`src/rtl/serial_sub_pkg.sv`:
```
// rtl/serial_sub_pkg.sv - shared state encodings and default width for serial_subtractor
package serial_sub_pkg;

   localparam int DEFAULT_WIDTH = 8;

   typedef enum logic [1:0] {
      S_IDLE  = 2'd0,
      S_SHIFT = 2'd1,
      S_DONE  = 2'd2
   } state_t;

endpackage

```
`src/rtl/serial_subtractor_if.sv`:
```
// rtl/serial_subtractor_if.sv - start/busy/done operand and result bundle for serial_subtractor
// ovf exists only when SERIAL_SUB_OVF_EN is defined.
interface serial_subtractor_if #(
   parameter int WIDTH = serial_sub_pkg::DEFAULT_WIDTH
);
   logic             start;
   logic [WIDTH-1:0] a;
   logic [WIDTH-1:0] b;
   logic             bin;
   logic             busy;
   logic             done;
   logic [WIDTH-1:0] diff;
   logic             bout;
`ifdef SERIAL_SUB_OVF_EN
   logic             ovf;

   modport master (output start, a, b, bin, input busy, done, diff, bout, ovf);
   modport slave  (input start, a, b, bin, output busy, done, diff, bout, ovf);
`else
   modport master (output start, a, b, bin, input busy, done, diff, bout);
   modport slave  (input start, a, b, bin, output busy, done, diff, bout);
`endif
endinterface

```
`src/rtl/full_subtractor_cell.sv`:
```
// rtl/full_subtractor_cell.sv - combinational one-bit full subtractor (X - Y - Z)
module full_subtractor_cell (
   input  logic X,
   input  logic Y,
   input  logic Z,
   output logic D,
   output logic B
);

   assign D = X ^ Y ^ Z;
   assign B = (~X & Y) | (~X & Z) | (Y & Z);

endmodule

```
`src/rtl/serial_subtractor.sv`:
```
// rtl/serial_subtractor.sv - bit-serial a - b - bin, LSB first, one cell plus a borrow flop
// Optional signed-overflow output enabled by SERIAL_SUB_OVF_EN.
module serial_subtractor
   import serial_sub_pkg::*;
#(
   parameter int WIDTH = DEFAULT_WIDTH
) (
   input  logic                clk,
   input  logic                rst,
   serial_subtractor_if.slave  bus
);

   localparam int              CW   = (WIDTH > 1) ? $clog2(WIDTH) : 1;
   localparam logic [CW-1:0]   LAST = CW'(WIDTH - 1);

   state_t           r_state;
   state_t           w_state_nxt;
   logic [WIDTH-1:0] r_a_sr;
   logic [WIDTH-1:0] r_b_sr;
   logic [WIDTH-1:0] r_diff;
   logic [CW-1:0]    r_cnt;
   logic             r_brw;
   logic             r_bout;
   logic             r_busy;
   logic             r_done;
   logic             w_d;
   logic             w_b;
   logic             w_accept;
   logic             w_last;

   full_subtractor_cell u_cell (
      .X (r_a_sr[0]),
      .Y (r_b_sr[0]),
      .Z (r_brw),
      .D (w_d),
      .B (w_b)
   );

   always_ff @(posedge clk) begin
      if (rst) begin
         r_state <= S_IDLE;
      end else begin
         r_state <= w_state_nxt;
      end
   end

   always_comb begin
      w_state_nxt = r_state;
      w_accept    = 1'b0;
      w_last      = 1'b0;
      case (r_state)
         S_IDLE: begin
            if (bus.start) begin
               w_accept    = 1'b1;
               w_state_nxt = S_SHIFT;
            end
         end
         S_SHIFT: begin
            if (r_cnt == LAST) begin
               w_last      = 1'b1;
               w_state_nxt = S_DONE;
            end
         end
         S_DONE: begin
            w_state_nxt = S_IDLE;
         end
         default: begin
            w_state_nxt = S_IDLE;
         end
      endcase
   end

   // busy/done are registered from the next state so they line up with r_state.
   always_ff @(posedge clk) begin
      if (rst) begin
         r_a_sr <= '0;
         r_b_sr <= '0;
         r_diff <= '0;
         r_cnt  <= '0;
         r_brw  <= 1'b0;
         r_bout <= 1'b0;
         r_busy <= 1'b0;
         r_done <= 1'b0;
      end else begin
         r_busy <= (w_state_nxt == S_SHIFT);
         r_done <= (w_state_nxt == S_DONE);
         if (w_accept) begin
            r_a_sr <= bus.a;
            r_b_sr <= bus.b;
            r_brw  <= bus.bin;
            r_cnt  <= '0;
            r_diff <= '0;
            r_bout <= 1'b0;
         end else if (r_state == S_SHIFT) begin
            r_a_sr <= {1'b0, r_a_sr[WIDTH-1:1]};
            r_b_sr <= {1'b0, r_b_sr[WIDTH-1:1]};
            r_diff <= {w_d, r_diff[WIDTH-1:1]};
            r_brw  <= w_b;
            r_cnt  <= r_cnt + 1'b1;
            if (w_last) begin
               r_bout <= w_b;
            end
         end
      end
   end

`ifdef SERIAL_SUB_OVF_EN
   logic r_ovf;

   // Borrow into the MSB differing from borrow out of it marks signed overflow.
   always_ff @(posedge clk) begin
      if (rst) begin
         r_ovf <= 1'b0;
      end else if (w_accept) begin
         r_ovf <= 1'b0;
      end else if (w_last) begin
         r_ovf <= r_brw ^ w_b;
      end
   end

   assign bus.ovf = r_ovf;
`endif

   assign bus.busy = r_busy;
   assign bus.done = r_done;
   assign bus.diff = r_diff;
   assign bus.bout = r_bout;

endmodule

```
`src/flat_wrapper.sv`:
```
// flat-port wrapper written by rule: the top's interface ports become plain ports
module serial_subtractor_flat import serial_sub_pkg::*;
#(
   parameter int WIDTH = DEFAULT_WIDTH
)
  (clk, rst, bus_start, bus_a, bus_b, bus_bin, bus_busy, bus_done, bus_diff, bus_bout);
  serial_subtractor_if #(.WIDTH(WIDTH)) bus_i ();
  input  logic clk;
  input  logic rst;
  input wire logic [$bits(bus_i.start)-1:0] bus_start;
  input wire logic [$bits(bus_i.a)-1:0] bus_a;
  input wire logic [$bits(bus_i.b)-1:0] bus_b;
  input wire logic [$bits(bus_i.bin)-1:0] bus_bin;
  output wire logic [$bits(bus_i.busy)-1:0] bus_busy;
  output wire logic [$bits(bus_i.done)-1:0] bus_done;
  output wire logic [$bits(bus_i.diff)-1:0] bus_diff;
  output wire logic [$bits(bus_i.bout)-1:0] bus_bout;
  assign bus_i.start = bus_start;
  assign bus_i.a = bus_a;
  assign bus_i.b = bus_b;
  assign bus_i.bin = bus_bin;
  assign bus_busy = bus_i.busy;
  assign bus_done = bus_i.done;
  assign bus_diff = bus_i.diff;
  assign bus_bout = bus_i.bout;
  serial_subtractor #(.WIDTH(WIDTH)) u_core (.clk(clk), .rst(rst), .bus(bus_i));
endmodule
```
`config.mk`:
```
export PLATFORM = asap7
export DESIGN_NAME = serial_subtractor_flat
export DESIGN_NICKNAME = d
export VERILOG_FILES = /design/src/rtl/serial_sub_pkg.sv /design/src/rtl/serial_subtractor_if.sv /design/src/rtl/full_subtractor_cell.sv /design/src/rtl/serial_subtractor.sv /design/src/flat_wrapper.sv
export SDC_FILE = /design/constraint.sdc
export NUM_CORES = 1
export LEC_CHECK = 0
export ABC_AREA = 1
export BUFFER_PORTS_ARGS = -buffer_cell BUFx4_ASAP7_75t_R
export CORE_MARGIN = 1.5
export CORE_UTILIZATION = 39
export CORNER = BC
export DETAILED_ROUTE_END_ITERATION = 16
export PLACE_DENSITY_LB_ADDON = 0.12
export SLEW_MARGIN = 40
export SYNTH_ARGS = -nofsm -noshare
export SYNTH_HDL_FRONTEND = slang
export SYNTH_SLANG_ARGS = --single-unit
export TNS_END_PERCENT = 20
```
`constraint.sdc`:
```
# times in ps, capacitances in fF
create_clock -name clk -period 195 [get_ports clk]
set_clock_uncertainty 15 [all_clocks]
set_input_delay 19.5 -clock clk [delete_from_list [all_inputs] [get_ports clk]]
set_output_delay 19.5 -clock clk [all_outputs]
set_load 10 [all_outputs]
```
==> metrics.md, run 1 <==
| Metric | Value |
|---|---|
| Skew-Pair Late Insertion Delay | 38 ps |
| DP Wirelength | 333 um |
| RD Place Congestion | 0.495 |
| Fin crit period | 184 ps |
| DR vias | 1,830 |
| Synth cell types | 19 |
| # rows | 29 |
| Status | finished clean |
| Synth top area cells | DFFHQNx1 36%, NAND2x1 17%, OAI21x1 13%, AOI21x1 9.3%, NOR2x1 8.0% |
| Finished Core Util | 53.4% |
| Antenna Nets Post-Route | 0 |
| Initial Utilization | 40.1% |
| CTS clk-pin slew, worst paths | 23 ps |
| Crit-path max FO | 7 |
| Commonest non-fill, non-tap cell in the layout | NAND2x1 |
| Worst path arrival time | 149 ps |
| Fin worst setup slack | 11.5 ps |
| Yosys Warn Count | 1 |
| Register bit total from synthesis | 31 |
| Sequential share of the synthesized area | 36.0% |
| Max Clock Freq | 5450 MHz |
| HP Class | primary input to register |
| Inserted Clock Buffers | 5 |
| Chip width | 11.0 um |
| Clock sink count | 31 |
| Worst setup path class | register to primary output |
| Required @ worst endpoint | 161 ps |
| Die ar. | 121 um^2 |
| First-pass GRT wire length | 787 um |
| Largest net degree at the start of global routing | 14 |
| Final period util | 94.1% |
| Pwr Density | 17,100 mW/mm^2 |
| CTS tree | built |
| Vias/cell | 5.48 |
| Max-slew headroom | 82.6% |
| Initial DRC count | 37 |
| Num ports | 31 |
| Startpoint types | register |
| Leakage power | 0.0194 uW |
| Max Cap Violations | 0 |
| Area Growth Syn to Fin | 33.1% |
| Worst slew pin tran | 55.6 ps |
| GRT overflow | 0 |
| # setup viols final | 0 |
| Root buffer cell | BUFx2 |
| Die H | 11.0 um |
| DRC | 0 |
| Crit end category | primary output |
| Gate count after technology mapping | 202 |
| Top-area cell type share of the netlist area | 36.0% |
| Final Cell Area | 33.4 um^2 |
| IO buf count | 30 |
| Gr usage total | 4.96% |
| Synth async-reset ratio | 0% |
| Number of global-route vias before repair | 1,794 |
| RSZ-0062 raised after global routing | no |
| Fin nets | 296 |
| Pre-antenna DRT Iters | 2 |
| H-Tree Level Count | 2 |
| Max-slew violations | 0 |
| Hold WS | 2.41 ps |
| Post-synth top area cell | DFFHQNx1 |
| Ys flop type | DFFHQNx1 |
| Post-Route WL | 459 um |
| Pre-CTS setup slack | 18.1 ps |
| Commonest non-fill, non-tap cells in the layout | 49 x NAND2x1, 39 x BUFx2, 31 x DFFHQNx1 |
| PostCTS Resize Cnt | 0 |
| Peak VDD IR | 0.00353 V |
| Post-Syn Area | 25.1 um^2 |
| DP Area | 30.1 um^2 |
| Post-CTS setup repair buffer count | 0 |
| Clk buf depth | 2 |
| Layout cell share with drive strength beyond 1 | 33.7% |
| Post-Syn Nets | 223 |
| Average size of a mapped cell | 0.124 um^2 |
| Setup TNS | 0 ps |
| Hold Fails Final Rpt | 0 |
| WL/cell | 1.37 um |
| N_diodes | 0 |
| Core area | 62.6 um^2 |
==> final timing paths <==
path / from / end / slack [ps] / depth (start not counted)
max: u_core.bus.busy / bus_busy / 11 / 3
min: bus_b[6] / u_core.r_b_sr[6] / 2 / 5
max reg2reg: u_core.r_state[1] / u_core.r_b_sr[2] / 18 / 5
min reg2reg: u_core.bus.bout / u_core.bus.bout / 30 / 3
==> critical path, stage by stage, from the launching register on <==
cell	delay [ps]
DFFHQNx1	46
INVx3	11
BUFx3	21
BUFx4	29
==> power breakdown <==
part / total (uW) / internal, uW / switching, uW
registers: 264 / 254 / 9.97
clock network: 173 / 84.0 / 89.4
logic: 132 / 57.1 / 75.1
==> cells by family after synthesis <==
family                     share of synthesized area, %
and+or+nand+nor                                    31.9
AOI/OAI and AO/OA                                  23.5
DFF                                                36.0
adders and majority gates                         0.813
buffers and inverters                              7.79
==> stage by stage <==
stage               std cells  power (uW)
detailed placement        292         392
global placement          292         392
global route              334         588
finish                    334         570
CTS                       334         573
floorplan                 202         363
==> state kept, by name, summed over array words and instances (netlist names) <==
signal           cells
u_core.bus.bout      1
u_core.r_a_sr        8
u_core.bus.diff      8
u_core.r_b_sr        8
u_core.r_brw         1
u_core.bus.busy      1
u_core.r_cnt         3
u_core.r_state       1
==> repair_timing <==
item	CTS	global route
hold endpoints to repair	16	0
endpoints found under the setup margin	0	0
hold buffers	34	0
==> routing by layer <==
metal | GRT usage (%) | vias to the layer above | wire [um]
M1 | - | 774 | -
M2 | 10.3 | 980 | 185
M3 | 9.92 | 59 | 224
M4 | 2.29 | 17 | 33
M5 | 1.55 | 0 | 16
M6 | 0 | 0 | 0
M7 | 0 | - | 0
==> final cells by class <==
cell class	count	area, um^2
clock buffers	7	0.714
clock inverters	1	0.0729
fillers	360	29.2
inverters	23	1.04
multi-input cells	137	14.1
flip-flops and latches	31	9.04
well taps	58	1.69
repair buffers	77	6.74
==> synth_stat cells (3+ instances only) <==
cell type,n
NOR2x1,23
AOI21x1,20
NAND2x1,49
NAND3x1,3
DFFHQNx1,31
NOR3x1,4
BUFx3,3
INVx1,22
BUFx2,7
OAI21x1,28
No activity file was read; power rests on OpenSTA's default activity.
==> run 2, diff against run 1 <==
--- a/config.mk
+++ b/config.mk
@@ -5,7 +5,6 @@
 export SDC_FILE = /design/constraint.sdc
 export NUM_CORES = 1
 export LEC_CHECK = 0
-export ABC_AREA = 1
 export BUFFER_PORTS_ARGS = -buffer_cell BUFx4_ASAP7_75t_R
 export CORE_MARGIN = 1.5
 export CORE_UTILIZATION = 39
@@ -16,4 +15,3 @@
 export SYNTH_ARGS = -nofsm -noshare
 export SYNTH_HDL_FRONTEND = slang
 export SYNTH_SLANG_ARGS = --single-unit
-export TNS_END_PERCENT = 20
==> run 2 against run 1 <==
Compared with the run above:
- register-to-register slack worse by 12 ps
- cell count down 30%
- setup slack worse by 5.6 ps
- count of clock-buffer cells in the layout up 1
- sequential cell count unchanged
- utilization down 2.6 points
- wire length down 19%
- global-route usage down 0.45 points
- combinational power down 13%
- first-iteration DRC count up 2.7%
- synthesized area down 18%
- critical path depth up 2
- largest cell class unchanged
==> metrics.md, run 2 <==
| Metric | Value |
|---|---|
| First-pass GRT wire length | 630 um |
| Status | finished clean |
| Initial DRC count | 38 |
| Vias/cell | 6.07 |
| Chip width | 10.3 um |
| Global Route M4 Usage | 2.86% |
| Max-slew violations | 0 |
| Max-slew headroom | 82.6% |
| Largest family of logic cells by synthesized area | compound AO/OA/AOI/OAI gates |
| Adder-cell area share of the yosys netlist | 0.987% |
| Worst setup path class | register to register |
| Top-count cell post-synth | DFFHQNx1 |
| Crit path max-delay cell type | DFFHQNx1 |
| Leakage power | 0.0142 uW |
| Root buffer cell | BUFx2 |
| Die ar. | 106 um^2 |
| Fin crit period | 189 ps |
| Average size of a mapped cell | 0.144 um^2 |
| CTS clk-pin slew, worst paths | 21 ps |
| Layout cell share with drive strength beyond 1 | 42.3% |
| Initial Utilization | 40.7% |
| Commonest non-fill, non-tap cell in the layout | DFFHQNx1 |
| Post-Syn Nets | 165 |
| Yosys Warn Count | 1 |
| Post-Route WL | 374 um |
| Num ports | 31 |
| Finished Core Util | 50.7% |
| Worst path arrival time | 199 ps |
| Startpoint types | register |
| Number of global-route vias before repair | 1,365 |
| Fillers | 268 |
| Synth top area cells | DFFHQNx1 44%, OA211x2 14%, AOI211x1 13%, NAND2x1 8.5%, INVx1 3.6% |
| Ys flop type | DFFHQNx1 |
| IO buf count | 30 |
| Register bit total from synthesis | 31 |
| HP Class | primary input to register |
| Post-synth top area cell | DFFHQNx1 |
| Final period util | 97.0% |
| Skew-Pair Late Insertion Delay | 36 ps |
| Max Cap Violations | 0 |
| Synth cell types | 20 |
| Clock sink count | 31 |
| Sequential share of the synthesized area | 43.7% |
| Inserted Clock Buffers | 5 |
| DRC | 0 |
| GR peak layer | M2 |
| N_diodes | 0 |
| RD Place Congestion | 0.514 |
| # rows | 26 |
| Post-synthesis simple-gate area fraction | 14.2% |
| Commonest non-fill, non-tap cells in the layout | 31 x DFFHQNx1, 30 x BUFx4, 24 x OA211x2 |
| RSZ-0062 raised after global routing | no |
| Peak VDD IR | 0.00371 V |
| Worst slew pin tran | 55.8 ps |
| Required @ worst endpoint | 205 ps |
| H-Tree Level Count | 2 |
| Setup TNS | 0 ps |
| DR vias | 1,421 |
| WL/cell | 1.60 um |
| DP Wirelength | 279 um |
| DP Area | 24.9 um^2 |
| Hold Fails Final Rpt | 0 |
| Clk buf depth | 2 |
| Fin nets | 202 |
| Crit-path max FO | 15 |
| Gr usage total | 4.51% |
| Top-area cell type share of the netlist area | 43.7% |
| Final Cell Area | 25.8 um^2 |
| Area Growth Syn to Fin | 24.6% |
| Post-Syn Area | 20.7 um^2 |
| CTS tree | built |
| GRT overflow | 0 |
| Pre-antenna DRT Iters | 2 |
| Core area | 50.8 um^2 |
| Top cells by count, synth | 31 x DFFHQNx1, 24 x OA211x2, 20 x NAND2x1, 17 x INVx1, 15 x AOI211x1 |
| GR Layer Usage M3 | 7.91% |
| Crit end category | register |
| Gate count after technology mapping | 144 |
| Synth async-reset ratio | 0% |
| Antenna Nets Post-Route | 0 |
| M2 Resource Use GR | 9.57% |
| Pwr Density | 20,500 mW/mm^2 |
| # setup viols final | 0 |
| Die H | 10.3 um |
| XOR/XNOR Fraction of Synth Area | 0% |
| Slowest stage delay, CP | 53 ps |
| Worst-path cell chain | AND3x1 -> BUFx3 -> NAND2x1 -> OA211x2 -> AOI211x1 |
| Max Clock Freq | 5290 MHz |
| Compound-Gate Fraction of Synth Area | 31.9% |
| Largest net degree at the start of global routing | 19 |
[run 2: cell types whose count changed after synthesis, moves of 7 or more]
cell      before  now
AOI21x1       20    0
NOR2x1        23    2
AO21x1         1    8
AOI211x1       0   15
NAND2x1       49   20
OA211x2        0   24
OAI21x1       28    1
[run 2: worst max-delay path, delay by kind of cell, from the launching register on]
family	cells	cell delay (ps)
and+or+nand+nor	2	40
AOI/OAI and AO/OA	2	39
buffers and inverters	1	28
DFF	1	53
[run 2: power breakdown]
part / leakage [uW] / switching, uW / internal (uW)
clock: 0.000435 / 81.3 / 65.5
sequential: 0.00503 / 10.2 / 258
combinational: 0.00874 / 58.1 / 56.5
[run 2: layer usage]
layer	vias up	wire, um
M7	-	0
M3	76	166
M4	17	36
M6	0	0
M2	748	152
M1	580	-
M5	0	19
[run 2: per-stage QoR]
step           total power [uW]  instances  hold slack, ps  setup WS, ps
2_1_floorplan               366        144            20.6          10.8
3_3_place_gp                390        223            24.4          19.1
5_1_grt                     544        234            1.08         0.997
4_1_cts                     533        234           0.964          1.63
6_report                    530        234            1.35          5.90
3_5_place_dp                391        223            24.5          15.7
[run 2: cell families (layout without fill, tap and decap cells)]
group | count (synthesis) | after routing
DFF | 31 | 31
and+or+nand+nor | 33 | 33
adders and majority gates | 1 | 1
buffers and inverters | 28 | 66
AOI/OAI and AO/OA | 51 | 51
[run 2: timing repair]
action                     4_1_cts  5_1_grt
hold buffers                     3        0
gates resized for setup          0        1
setup buffers                    0        0
setup endpoints to repair        0        1
hold endpoints to repair        18        0
[run 2: layout make-up]
cell class | instances | area (um^2) | area share, %
inverter | 17 | 0.758 | 2.94
timing repair buffer | 41 | 4.04 | 15.7
multi-input combinational | 85 | 9.75 | 37.8
clock buffer | 8 | 0.671 | 2.60
sequential | 31 | 9.04 | 35.1
tap | 52 | 1.52 | 5.88
[run 2: worst paths after layout]
kind / start / endpoint / slack (ps) / depth (start not counted)
max: u_core.bus.busy / u_core.r_b_sr[6] / 6 / 5
min: rst / u_core.r_a_sr[0] / 1 / 3
max reg2reg: u_core.bus.busy / u_core.r_b_sr[6] / 6 / 5
min reg2reg: u_core.r_a_sr[2] / u_core.r_a_sr[2] / 25 / 1
